--- src/rtl/piso_scan_ctrl.sv ---
// Scan sequencer for a daisy chain of 74165 PISO shift registers: load, shift out 8*CHAINS bits, publish word.
// Optional continuous rescanning is enabled by defining SCAN_AUTO_EN, which adds the auto input.
module piso_scan_ctrl #(
    parameter int CHAINS = 2,
    parameter int DIV    = 2
) (
    input  logic                  cp,
    input  logic                  mr,
    input  logic                  start,
`ifdef SCAN_AUTO_EN
    input  logic                  auto,
`endif
    input  logic                  sr_q7,
    output logic                  busy,
    output logic                  done,
    output logic [8*CHAINS-1:0]   data,
    output logic                  sr_n_pl,
    output logic                  sr_cp,
    output logic                  sr_n_ce
);

    localparam int N  = 8 * CHAINS;
    localparam int PW = (DIV > 1) ? $clog2(DIV) : 1;
    localparam int BW = $clog2(N);

    typedef enum logic [2:0] {
        IDLE,
        LOAD,
        SHIFT_LO,
        SHIFT_HI,
        DONE
    } state_t;

    state_t          state, state_nx;
    logic [PW-1:0]   phase, phase_nx;
    logic [BW-1:0]   bit_cnt, bit_nx;
    logic [N-1:0]    acc, acc_nx;
    logic            phase_last;

    assign phase_last = (phase == PW'(DIV - 1));

    always_comb begin
        // NOTE: every variable gets a default before the case so no path leaves it unassigned (no latch).
        state_nx = state;
        phase_nx = phase;
        bit_nx   = bit_cnt;
        acc_nx   = acc;
        case (state)
            IDLE: begin
                if (start) begin
                    state_nx = LOAD;
                    phase_nx = '0;
                    bit_nx   = '0;
                end
            end
            LOAD: begin
                if (phase_last) begin
                    state_nx = SHIFT_LO;
                    phase_nx = '0;
                end else begin
                    phase_nx = phase + PW'(1);
                end
            end
            SHIFT_LO: begin
                if (phase_last) begin
                    // Sample q7 at the end of the low phase, after the chain has settled.
                    acc_nx   = {acc[N-2:0], sr_q7};
                    bit_nx   = bit_cnt + BW'(1);
                    phase_nx = '0;
                    state_nx = (bit_cnt == BW'(N - 1)) ? DONE : SHIFT_HI;
                end else begin
                    phase_nx = phase + PW'(1);
                end
            end
            SHIFT_HI: begin
                if (phase_last) begin
                    state_nx = SHIFT_LO;
                    phase_nx = '0;
                end else begin
                    phase_nx = phase + PW'(1);
                end
            end
            DONE: begin
                phase_nx = '0;
                bit_nx   = '0;
`ifdef SCAN_AUTO_EN
                state_nx = auto ? LOAD : IDLE;
`else
                state_nx = IDLE;
`endif
            end
            default: state_nx = IDLE;
        endcase
    end

    // Pin-side outputs are decoded from the next state so they come straight from flops yet track the state.
    always_ff @(posedge cp or posedge mr) begin
        if (mr) begin
            state   <= IDLE;
            phase   <= '0;
            bit_cnt <= '0;
            acc     <= '0;
            data    <= '0;
            sr_n_pl <= 1'b1;
            sr_cp   <= 1'b0;
            sr_n_ce <= 1'b1;
            busy    <= 1'b0;
            done    <= 1'b0;
        end else begin
            // NOTE: sequential state uses non-blocking assignments so all flops update from pre-edge values.
            state   <= state_nx;
            phase   <= phase_nx;
            bit_cnt <= bit_nx;
            acc     <= acc_nx;
            sr_n_pl <= (state_nx != LOAD);
            sr_cp   <= (state_nx == SHIFT_HI);
            sr_n_ce <= !((state_nx == SHIFT_LO) || (state_nx == SHIFT_HI));
            busy    <= (state_nx != IDLE);
            done    <= (state_nx == DONE);
            if (state_nx == DONE) begin
                data <= acc_nx;
            end
        end
    end

endmodule

--- config.mk ---
export PLATFORM = ihp-sg13g2
export DESIGN_NAME = piso_scan_ctrl
export DESIGN_NICKNAME = d
export VERILOG_FILES = /design/src/rtl/piso_scan_ctrl.sv
export SDC_FILE = /design/constraint.sdc
export NUM_CORES = 1
export LEC_CHECK = 0
export BUFFER_PORTS_ARGS = -buffer_cell sg13g2_buf_2
export CAP_MARGIN = 10
export CORE_ASPECT_RATIO = 2
export CORE_UTILIZATION = 40
export CTS_CLUSTER_SIZE = 4
export DETAILED_ROUTE_END_ITERATION = 10
export SYNTH_ARGS = -nofsm -noshare
export SYNTH_HDL_FRONTEND = slang
export SYNTH_SLANG_ARGS = --single-unit
--- constraint.sdc ---
create_clock -name cp -period 1.4 [get_ports cp]
set_input_delay 0.14 -clock cp [delete_from_list [all_inputs] [get_ports cp]]
set_output_delay 0.14 -clock cp [all_outputs]
set_load 0.02 [all_outputs]
==> impl_metrics.json, run 1 <==
{
  "slew_headroom_pct": 87.5,
  "synthTopCellsByArea": "dfrbpq_1, mux2_1, mux2_2",
  "yosysTopAreaCell": "dfrbpq_1",
  "r2r_start": "bit_cnt[0]",
  "cts_buffers": 9,
  "fmax_mhz": 781,
  "port-buffer-count": 24,
  "cp-end-kind": "register",
  "critPathLaunchType": "register",
  "fin_crit_sh_pct": 91.5,
  "synthesis.area_mm2": 0.00325,
  "ys_types": 27,
  "synthSimpleGateAreaFrac_pct": 9.09,
  "h-tree-depth": 3,
  "synth_comb_area_leader": "multiplexers",
  "rr_endpoint": "data[10]",
  "drc_errors": 0,
  "ys_warn_count": 1,
  "min_from": "sr_q7",
  "top_level_ports": 25,
  "muxShareOfSynthArea_pct": 18.9,
  "power.total_mw": 3.91,
  "wire_per_inst_um": 29.5,
  "grt_pass1_vias": 1187,
  "gp_congestion": 0.447,
  "cts_tree": "built",
  "hpwl_mm": 3.96,
  "irDropWorstVdd_mv": 5.70,
  "startpoint": "bit_cnt[0]",
  "power.density_mw_per_mm2": 1060,
  "clockBufferDepth": 2,
  "viasPerCell": 6.48,
  "period_needed_ns": 1.28,
  "nets": 176,
  "die_w_um": 98.8,
  "syn-num-nets": 132,
  "slew_violations": 0,
  "wirelength_mm": 5.16,
  "cts_root_buf": "buf_4",
  "endpoint": "data[10]",
  "min_path_type": "in2reg",
  "drt_first_pass_iters": 4,
  "dr_wl_metal4_um": 38,
  "dieArea_mm2": 0.0161,
  "fp-row-count": 33,
  "path_clk_slew_ns": 0.05,
  "syn_inst": 128,
  "status": "completed",
  "wl_metal2_mm": 3.22,
  "area_growth_pct": 13.2,
  "worstPathArrival_ns": 1.38,
  "skew_ns": 0.00571,
  "syn_avg_cell_area_um2": 25.4,
  "setup_viol": 0,
  "hold_buffers": 0,
  "drt_iter0_drc": 84,
  "tapCellCount": 0,
  "core-area_mm2": 0.00790,
  "cp_max_fo": 6,
  "drive_gt1_share_pct": 26.9,
  "yosysTopAreaCellShare_pct": 64.8,
  "p_leak_nw": 281,
  "reg2reg_slack_ns": 0.12,
  "grt_pass1_wl_mm": 8.19,
  "synth_compound_area_share_pct": 3.90,
  "ys_ff_latch": 43,
  "rr_worst_depth": 4,
  "tns_ns": 0,
  "cts_num_sinks": 43,
  "die_y_um": 163,
  "metal3WireLength_mm": 1.90,
  "synth-xor-area-share_pct": 0,
  "grt_overflow": 0,
  "antenna_found_initial": 0,
  "rsz0062_at_grt": "false",
  "cts_resized": 0,
  "hold_viol_final": 0,
  "grt_max_degree": 9,
  "vias": 1134,
  "worstSkewPairLatency_ns": 0.22,
  "critPathKind": "reg2reg",
  "track_usage_pct": 4.88,
  "diodes": 0,
  "worst_pin_slew_ns": 0.314,
  "cp.required_ns": 1.50,
  "antenna_left": 0,
  "cts_setup_buffers": 0,
  "ys_seq_area_share_pct": 64.8,
  "initial_core_util_pct": 41.2,
  "drv_cap": 0,
  "fanout_violations": 0
}
## Yosys cell counts, drive strengths merged
master	n
dfrbpq	43
mux2	33
inv	9
a21oi	5
nor2	5
a221oi	4
buf	4
nor3	4
nand4	3
nor2b	3
nand2b	2
nand3	2
nand3b	2
or4	2
a21o	1
a22oi	1
and2	1
and4	1
nor4	1
or2	1
or3	1
## logic make-up (layout without fill, tap and decap cells)
logic type      Yosys count  count (layout)
compound gates           11              11
flops                    43              43
buf+inv                  13              60
mux                      33              33
simple gates             28              28
## power by group
part / internal [mW] / total (mW) / switching (mW)
combinational: 0.505 / 0.927 / 0.422
sequential: 2.26 / 2.47 / 0.210
clock: 0.247 / 0.515 / 0.268
total: 3.01 / 3.91 / 0.900
## flip-flops by register name, summed over array words and instances (netlist names)
signal and count:
state 2, sr_n_pl 1, data 16, bit_cnt 4, acc 15, sr_n_ce 1, busy 1, sr_cp 1
done 1, phase 1
## worst min-delay path by stage
stage	to	slack [ns]	cells past startpoint
after floorplan	busy	0.24	2
after global placement	acc[14]	0.31	1
after detailed placement	data[5]	0.31	1
after CTS	acc[0]	0.11	2
after global routing	acc[0]	0.10	2
final	acc[0]	0.12	2
## worst max-delay path, cell delays in order (launching register included)
cell      delay (ns)
dfrbpq_1        0.24
nand4_1         0.26
nor3_2          0.28
buf_1           0.19
mux2_1          0.19
## placed cells by master, fill, tap and decap left out, types with 2 or more instances in the layout
| cell | synthesis | routed |
|---|---|---|
| nor3_1 | 3 | 3 |
| buf_4 | 2 | 9 |
| mux2_2 | 8 | 8 |
| buf_1 | 0 | 10 |
| nor2_1 | 4 | 4 |
| nor2b_1 | 3 | 3 |
| buf_2 | 1 | 26 |
| dfrbpq_1 | 43 | 43 |
| inv_1 | 9 | 14 |
| mux2_1 | 25 | 25 |
| a221oi_1 | 4 | 4 |
| nand3_1 | 2 | 2 |
| nand3b_1 | 2 | 2 |
| or4_1 | 2 | 2 |
| nand4_1 | 3 | 3 |
| a21oi_1 | 5 | 5 |
## per-stage QoR
stage	cells	area, um^2	util (%)	hold slack (ns)	setup WS, ns
3_3_place_gp	161	3520	44.6	0.309	0.201
6_report	175	3680	46.6	0.117	0.120
5_1_grt	175	3680	46.6	0.101	0.00882
2_1_floorplan	128	3250	-	0.240	0.213
4_1_cts	175	3680	46.6	0.112	0.120
3_5_place_dp	161	3520	44.6	0.308	0.152
## cell type report
cell class                      count  area, um^2
Timing Repair Buffer               37         332
Clock inverter                      5        27.2
Clock buffer                        9         131
Fill cell                         469        4220
Sequential cell                    43        2110
Inverter                            9        49.0
Multi-Input combinational cell     72        1040
## per-layer routing
layer   share of wire [%]  GRT usage, %  up-vias
Metal1                  -             -      588
Metal2                 62          14.5      535
Metal3                 37          5.97       11
Metal4               0.74             0        0
Metal5                  0             0        -
(Power assumes the default switching activity.)
==> run 2: changes to the inputs <==
BUFFER_PORTS_ARGS = default   (was -buffer_cell sg13g2_buf_2)
DONT_BUFFER_PORTS = 1   (was default)
REMOVE_ABC_BUFFERS = 1   (was default)
==> impl_metrics.json, run 2 (synthesis results as in run 1) <==
{
  "status": "completed",
  "hold_path_depth": 1,
  "nets": 154,
  "fanout_violations": 0,
  "drt_first_pass_iters": 4,
  "worstPathCellList": "nand4_1 -> nor3_2 -> buf_1 -> mux2_2",
  "drive_gt1_share_pct": 13.7,
  "vias": 1042,
  "largest_register_ffs": 16,
  "final_common_cell": "dfrbpq_1",
  "dieArea_mm2": 0.0161,
  "top_level_ports": 25,
  "antenna_found_initial": 0,
  "cp.required_ns": 1.51,
  "cts_setup_buffers": 0,
  "regMostFlops": "data",
  "fill_cells": 443,
  "holdPathEnd": "acc[0]",
  "initial_core_util_pct": 41.2,
  "die_y_um": 163,
  "power.total_mw": 3.81,
  "track_usage_pct": 4.70,
  "wirelength_mm": 4.91,
  "cts_tree": "built",
  "antenna_left": 0,
  "tapCellCount": 0,
  "slew_violations": 0,
  "rsz0062_at_grt": "false",
  "cts_num_sinks": 43,
  "crit_buf_inv": 1,
  "clkPwrFrac_pct": 13.4,
  "p_switching_mw": 0.866,
  "power.density_mw_per_mm2": 1100,
  "max_stage_delay_ns": 0.29,
  "p_leak_nw": 297,
  "grt_max_degree": 9,
  "cp_max_fo": 8,
  "area_growth_pct": 6.64,
  "seq_power_share_pct": 67.3,
  "fp-row-count": 33,
  "core-area_mm2": 0.00790,
  "min_path_type": "in2reg",
  "tns_ns": 0,
  "skew_ns": 0.00479,
  "reg2reg_slack_ns": 0.1,
  "cts_buffers": 9,
  "h-tree-depth": 3,
  "fmax_mhz": 769,
  "die_w_um": 98.8,
  "cts_root_buf": "buf_4",
  "drc_errors": 0,
  "worst_pin_slew_ns": 0.268,
  "fin_crit_sh_pct": 92.9,
  "swShare_pct": 22.7,
  "setup_viol": 0,
  "diodes": 0,
  "p_int_mw": 2.94,
  "critPathKind": "reg2reg",
  "wire_per_inst_um": 32.1,
  "crit_family": "simple AND/OR/NAND/NOR gates",
  "rr_worst_depth": 4,
  "cts_resized": 0,
  "clockBufferDepth": 2,
  "grt_pass1_vias": 1069,
  "comb_power_share_pct": 19.3,
  "port-buffer-count": 0,
  "drt_iter0_drc": 84,
  "min_from": "sr_q7",
  "critPathLaunchType": "register",
  "rr_endpoint": "data[13]",
  "reg_top3": "data: 16 flops, acc: 15 flops, bit_cnt: 4 flops",
  "grt_pass1_wl_mm": 7.66,
  "crit_path_top_delay_cell": "nand4_1",
  "grt_overflow": 0,
  "slew_headroom_pct": 89.3,
  "hold_viol_final": 0,
  "irDropWorstVdd_mv": 5.15,
  "period_needed_ns": 1.30,
  "viasPerCell": 6.81,
  "hpwl_mm": 3.81,
  "gp_congestion": 0.457,
  "cp-end-kind": "register",
  "r2r_start": "bit_cnt[0]",
  "path_clk_slew_ns": 0.04,
  "worstPathArrival_ns": 1.41,
  "final_cell_mix": "dfrbpq_1, mux2_1, inv_1",
  "drv_cap": 0,
  "worstSkewPairLatency_ns": 0.23
}
run 2: cell type report:
class	count	area (um^2)	share of cell area, %
clock inverter	5	27.2	0.785
timing repair buffer	15	120	3.45
clock buffer	9	131	3.77
inverter	9	49.0	1.41
multi-input combinational	72	1040	29.9
sequential	43	2110	60.7
run 2: what timing repair did:
item / in CTS / in global routing
endpoints found under the setup margin: 0 / 0
hold endpoints to repair: 0 / 1
hold buffers: 0 / 1
run 2: layer usage:
metal	global-route usage (%)	share of wire, %	routed length (um)
Metal5	0	0	0
Metal4	0	1.5	74
Metal3	5.50	37	1810
Metal2	14.3	62	3030
run 2: worst max-delay path by stage:
stage          endpoint        from  cells past startpoint  slack (ns)
6_report       data[13]  bit_cnt[0]                      4         0.1
5_1_grt        data[14]  bit_cnt[0]                      4       0.006
3_5_place_dp   data[13]  bit_cnt[0]                      4        0.11
4_1_cts        data[13]  bit_cnt[0]                      4         0.1
2_1_floorplan   data[0]        done                      3        0.09
3_3_place_gp   data[13]  bit_cnt[0]                      4        0.17
run 2: per-stage QoR:
stage               instance area, um^2  util [%]  setup slack [ns]  instances  hold slack, ns
floorplan                          3190         -            0.0947        124           0.243
CTS                                3450      43.7            0.0984        152          0.0121
global route                       3470      43.9           0.00638        153          0.0111
finish                             3470      43.9            0.0988        153          0.0370
detailed placement                 3290      41.7             0.109        138           0.258
global placement                   3290      41.7             0.167        138           0.254
run 2: power groups by stage:
stage	Clock (mW)	Sequential (mW)	Combinational (mW)
finish	0.509	2.57	0.735
global route	0.572	2.61	0.812
CTS	0.524	2.58	0.737
detailed placement	0	2.60	0.735
global placement	0	2.59	0.711
floorplan	0	2.51	0.600
run 2: worst register-to-register path: cells and delay by family, from the launching register on:
family / cells / stage delay [ns]
and+or+nand+nor: 2 / 0.44
DFF: 1 / 0.27
buffers and inverters: 1 / 0.25
muxes: 1 / 0.23
==> run 3: changes to the inputs <==
clock period = 1.3 ns   (was 1.4 ns; I/O delays follow)
==> impl_metrics.json, run 3 (synthesis results as in run 1) <==
{
  "final_common_cell": "dfrbpq_1",
  "grt_pass1_vias": 1083,
  "fin_crit_sh_pct": 86.2,
  "fp-row-count": 33,
  "vias": 1023,
  "cts_resized": 0,
  "hold_viol_final": 0,
  "status": "completed",
  "cts_tree": "built",
  "hpwl_mm": 3.63,
  "detailedPlace.worstSlack_ns": 0.192,
  "cp-end-kind": "register",
  "crit_buf_inv": 1,
  "wire_per_inst_um": 30.6,
  "tapCellCount": 0,
  "die_w_um": 98.8,
  "wirelength_mm": 4.71,
  "clockBufferDepth": 2,
  "initial_core_util_pct": 41.2,
  "diodes": 0,
  "min_path_type": "in2reg",
  "gp_congestion": 0.455,
  "fmax_mhz": 892,
  "drt_first_pass_iters": 4,
  "die_y_um": 163,
  "critPathLaunchType": "register",
  "irDropWorstVdd_mv": 5.44,
  "swShare_pct": 22.6,
  "drive_gt1_share_pct": 16.2,
  "power.density_mw_per_mm2": 1180,
  "cts_setup_buffers": 0,
  "seq_power_share_pct": 66.8,
  "final_cell_mix": "dfrbpq_1, mux2_1, inv_1",
  "track_usage_pct": 4.59,
  "period_needed_ns": 1.12,
  "rsz0062_at_grt": "false",
  "top_level_ports": 25,
  "setup_viol": 0,
  "clkPwrFrac_pct": 13.6,
  "p_leak_nw": 299,
  "antenna_found_initial": 0,
  "cp_max_fo": 8,
  "grt_overflow": 0,
  "skew_ns": 0.00364,
  "max_stage_delay_ns": 0.28,
  "worst_slack_ns": 0.179,
  "worstPathCellList": "buf_1 -> nor2b_1 -> a221oi_1 -> or3_1",
  "hold_buffers": 0,
  "drt_iter0_drc": 60,
  "drv_cap": 0,
  "cp.required_ns": 1.42,
  "p_switching_mw": 0.926,
  "drc_errors": 0,
  "port-buffer-count": 0,
  "viasPerCell": 6.64,
  "core-area_mm2": 0.00790,
  "crit_family": "simple AND/OR/NAND/NOR gates",
  "grt_max_degree": 9,
  "antenna_left": 0,
  "slew_violations": 0,
  "critPathKind": "reg2reg",
  "fanout_violations": 0,
  "startpoint": "done",
  "slew_headroom_pct": 88.8,
  "worst_pin_slew_ns": 0.281,
  "cts_root_buf": "buf_4",
  "fin_util_pct": 44.1,
  "min_from": "start",
  "nets": 155,
  "grt_pass1_wl_mm": 7.50,
  "dieArea_mm2": 0.0161,
  "reg_top3": "data: 16 flops, acc: 15 flops, bit_cnt: 4 flops",
  "area_growth_pct": 7.08,
  "regMostFlops": "data",
  "largest_register_ffs": 16,
  "h-tree-depth": 3,
  "worstPathArrival_ns": 1.24,
  "worstSkewPairLatency_ns": 0.23,
  "cts_buffers": 9,
  "crit_path_top_delay_cell": "nor2b_1",
  "path_clk_slew_ns": 0.05,
  "p_int_mw": 3.18,
  "comb_power_share_pct": 19.7,
  "r2r_start": "done",
  "cts_num_sinks": 43
}
-- run 3: cell count changes in the layout (fill, tap and decap cells not counted), sizes merged --
cell,previous run,this run
buf,23,24
-- run 3: final timing paths --
kind | endpoint | slack [ns] | cells after the start
max in group asynchronous | bit_cnt[2] | 0.75 | 3
max | bit_cnt[1] | 0.18 | 4
max reg2reg | bit_cnt[1] | 0.18 | 4
min | sr_n_pl | 0.03 | 2
min reg2reg | state[0] | 0.29 | 1
min in group asynchronous | acc[12] | 0.16 | 1
-- run 3: metal layers --
layer	vias up	global-route usage (%)	wire (um)
Metal5	-	0	0
Metal4	0	0	45
Metal3	14	5.88	1810
Metal2	467	13.3	2860
Metal1	542	-	-
-- run 3: per-stage QoR --
stage	instance area, um^2	hold WS, ns	TNS, ns	power (mW)	std cells
global route	3480	0.0120	0	4.32	154
CTS	3470	0.00268	0	4.14	153
floorplan	3190	0.233	-0.0374	3.35	124
global placement	3310	0.243	0	3.56	139
detailed placement	3310	0.250	0	3.59	139
finish	3480	0.0293	0	4.10	154
-- run 3: final cells by class --
class,instances,area [um^2]
fill,442,4420
timing repair buffer,16,134
multi-input combinational,72,1040
clock buffer,9,131
inverter,9,49.0
sequential,43,2110
clock inverter,5,27.2
-- run 3: power by group through the flow --
stage | clock, mW | sequential [mW] | combinational, mW
3_3_place_gp | 0 | 2.77 | 0.785
3_5_place_dp | 0 | 2.78 | 0.805
2_1_floorplan | 0 | 2.70 | 0.646
5_1_grt | 0.623 | 2.80 | 0.894
4_1_cts | 0.572 | 2.76 | 0.810
6_report | 0.556 | 2.74 | 0.808
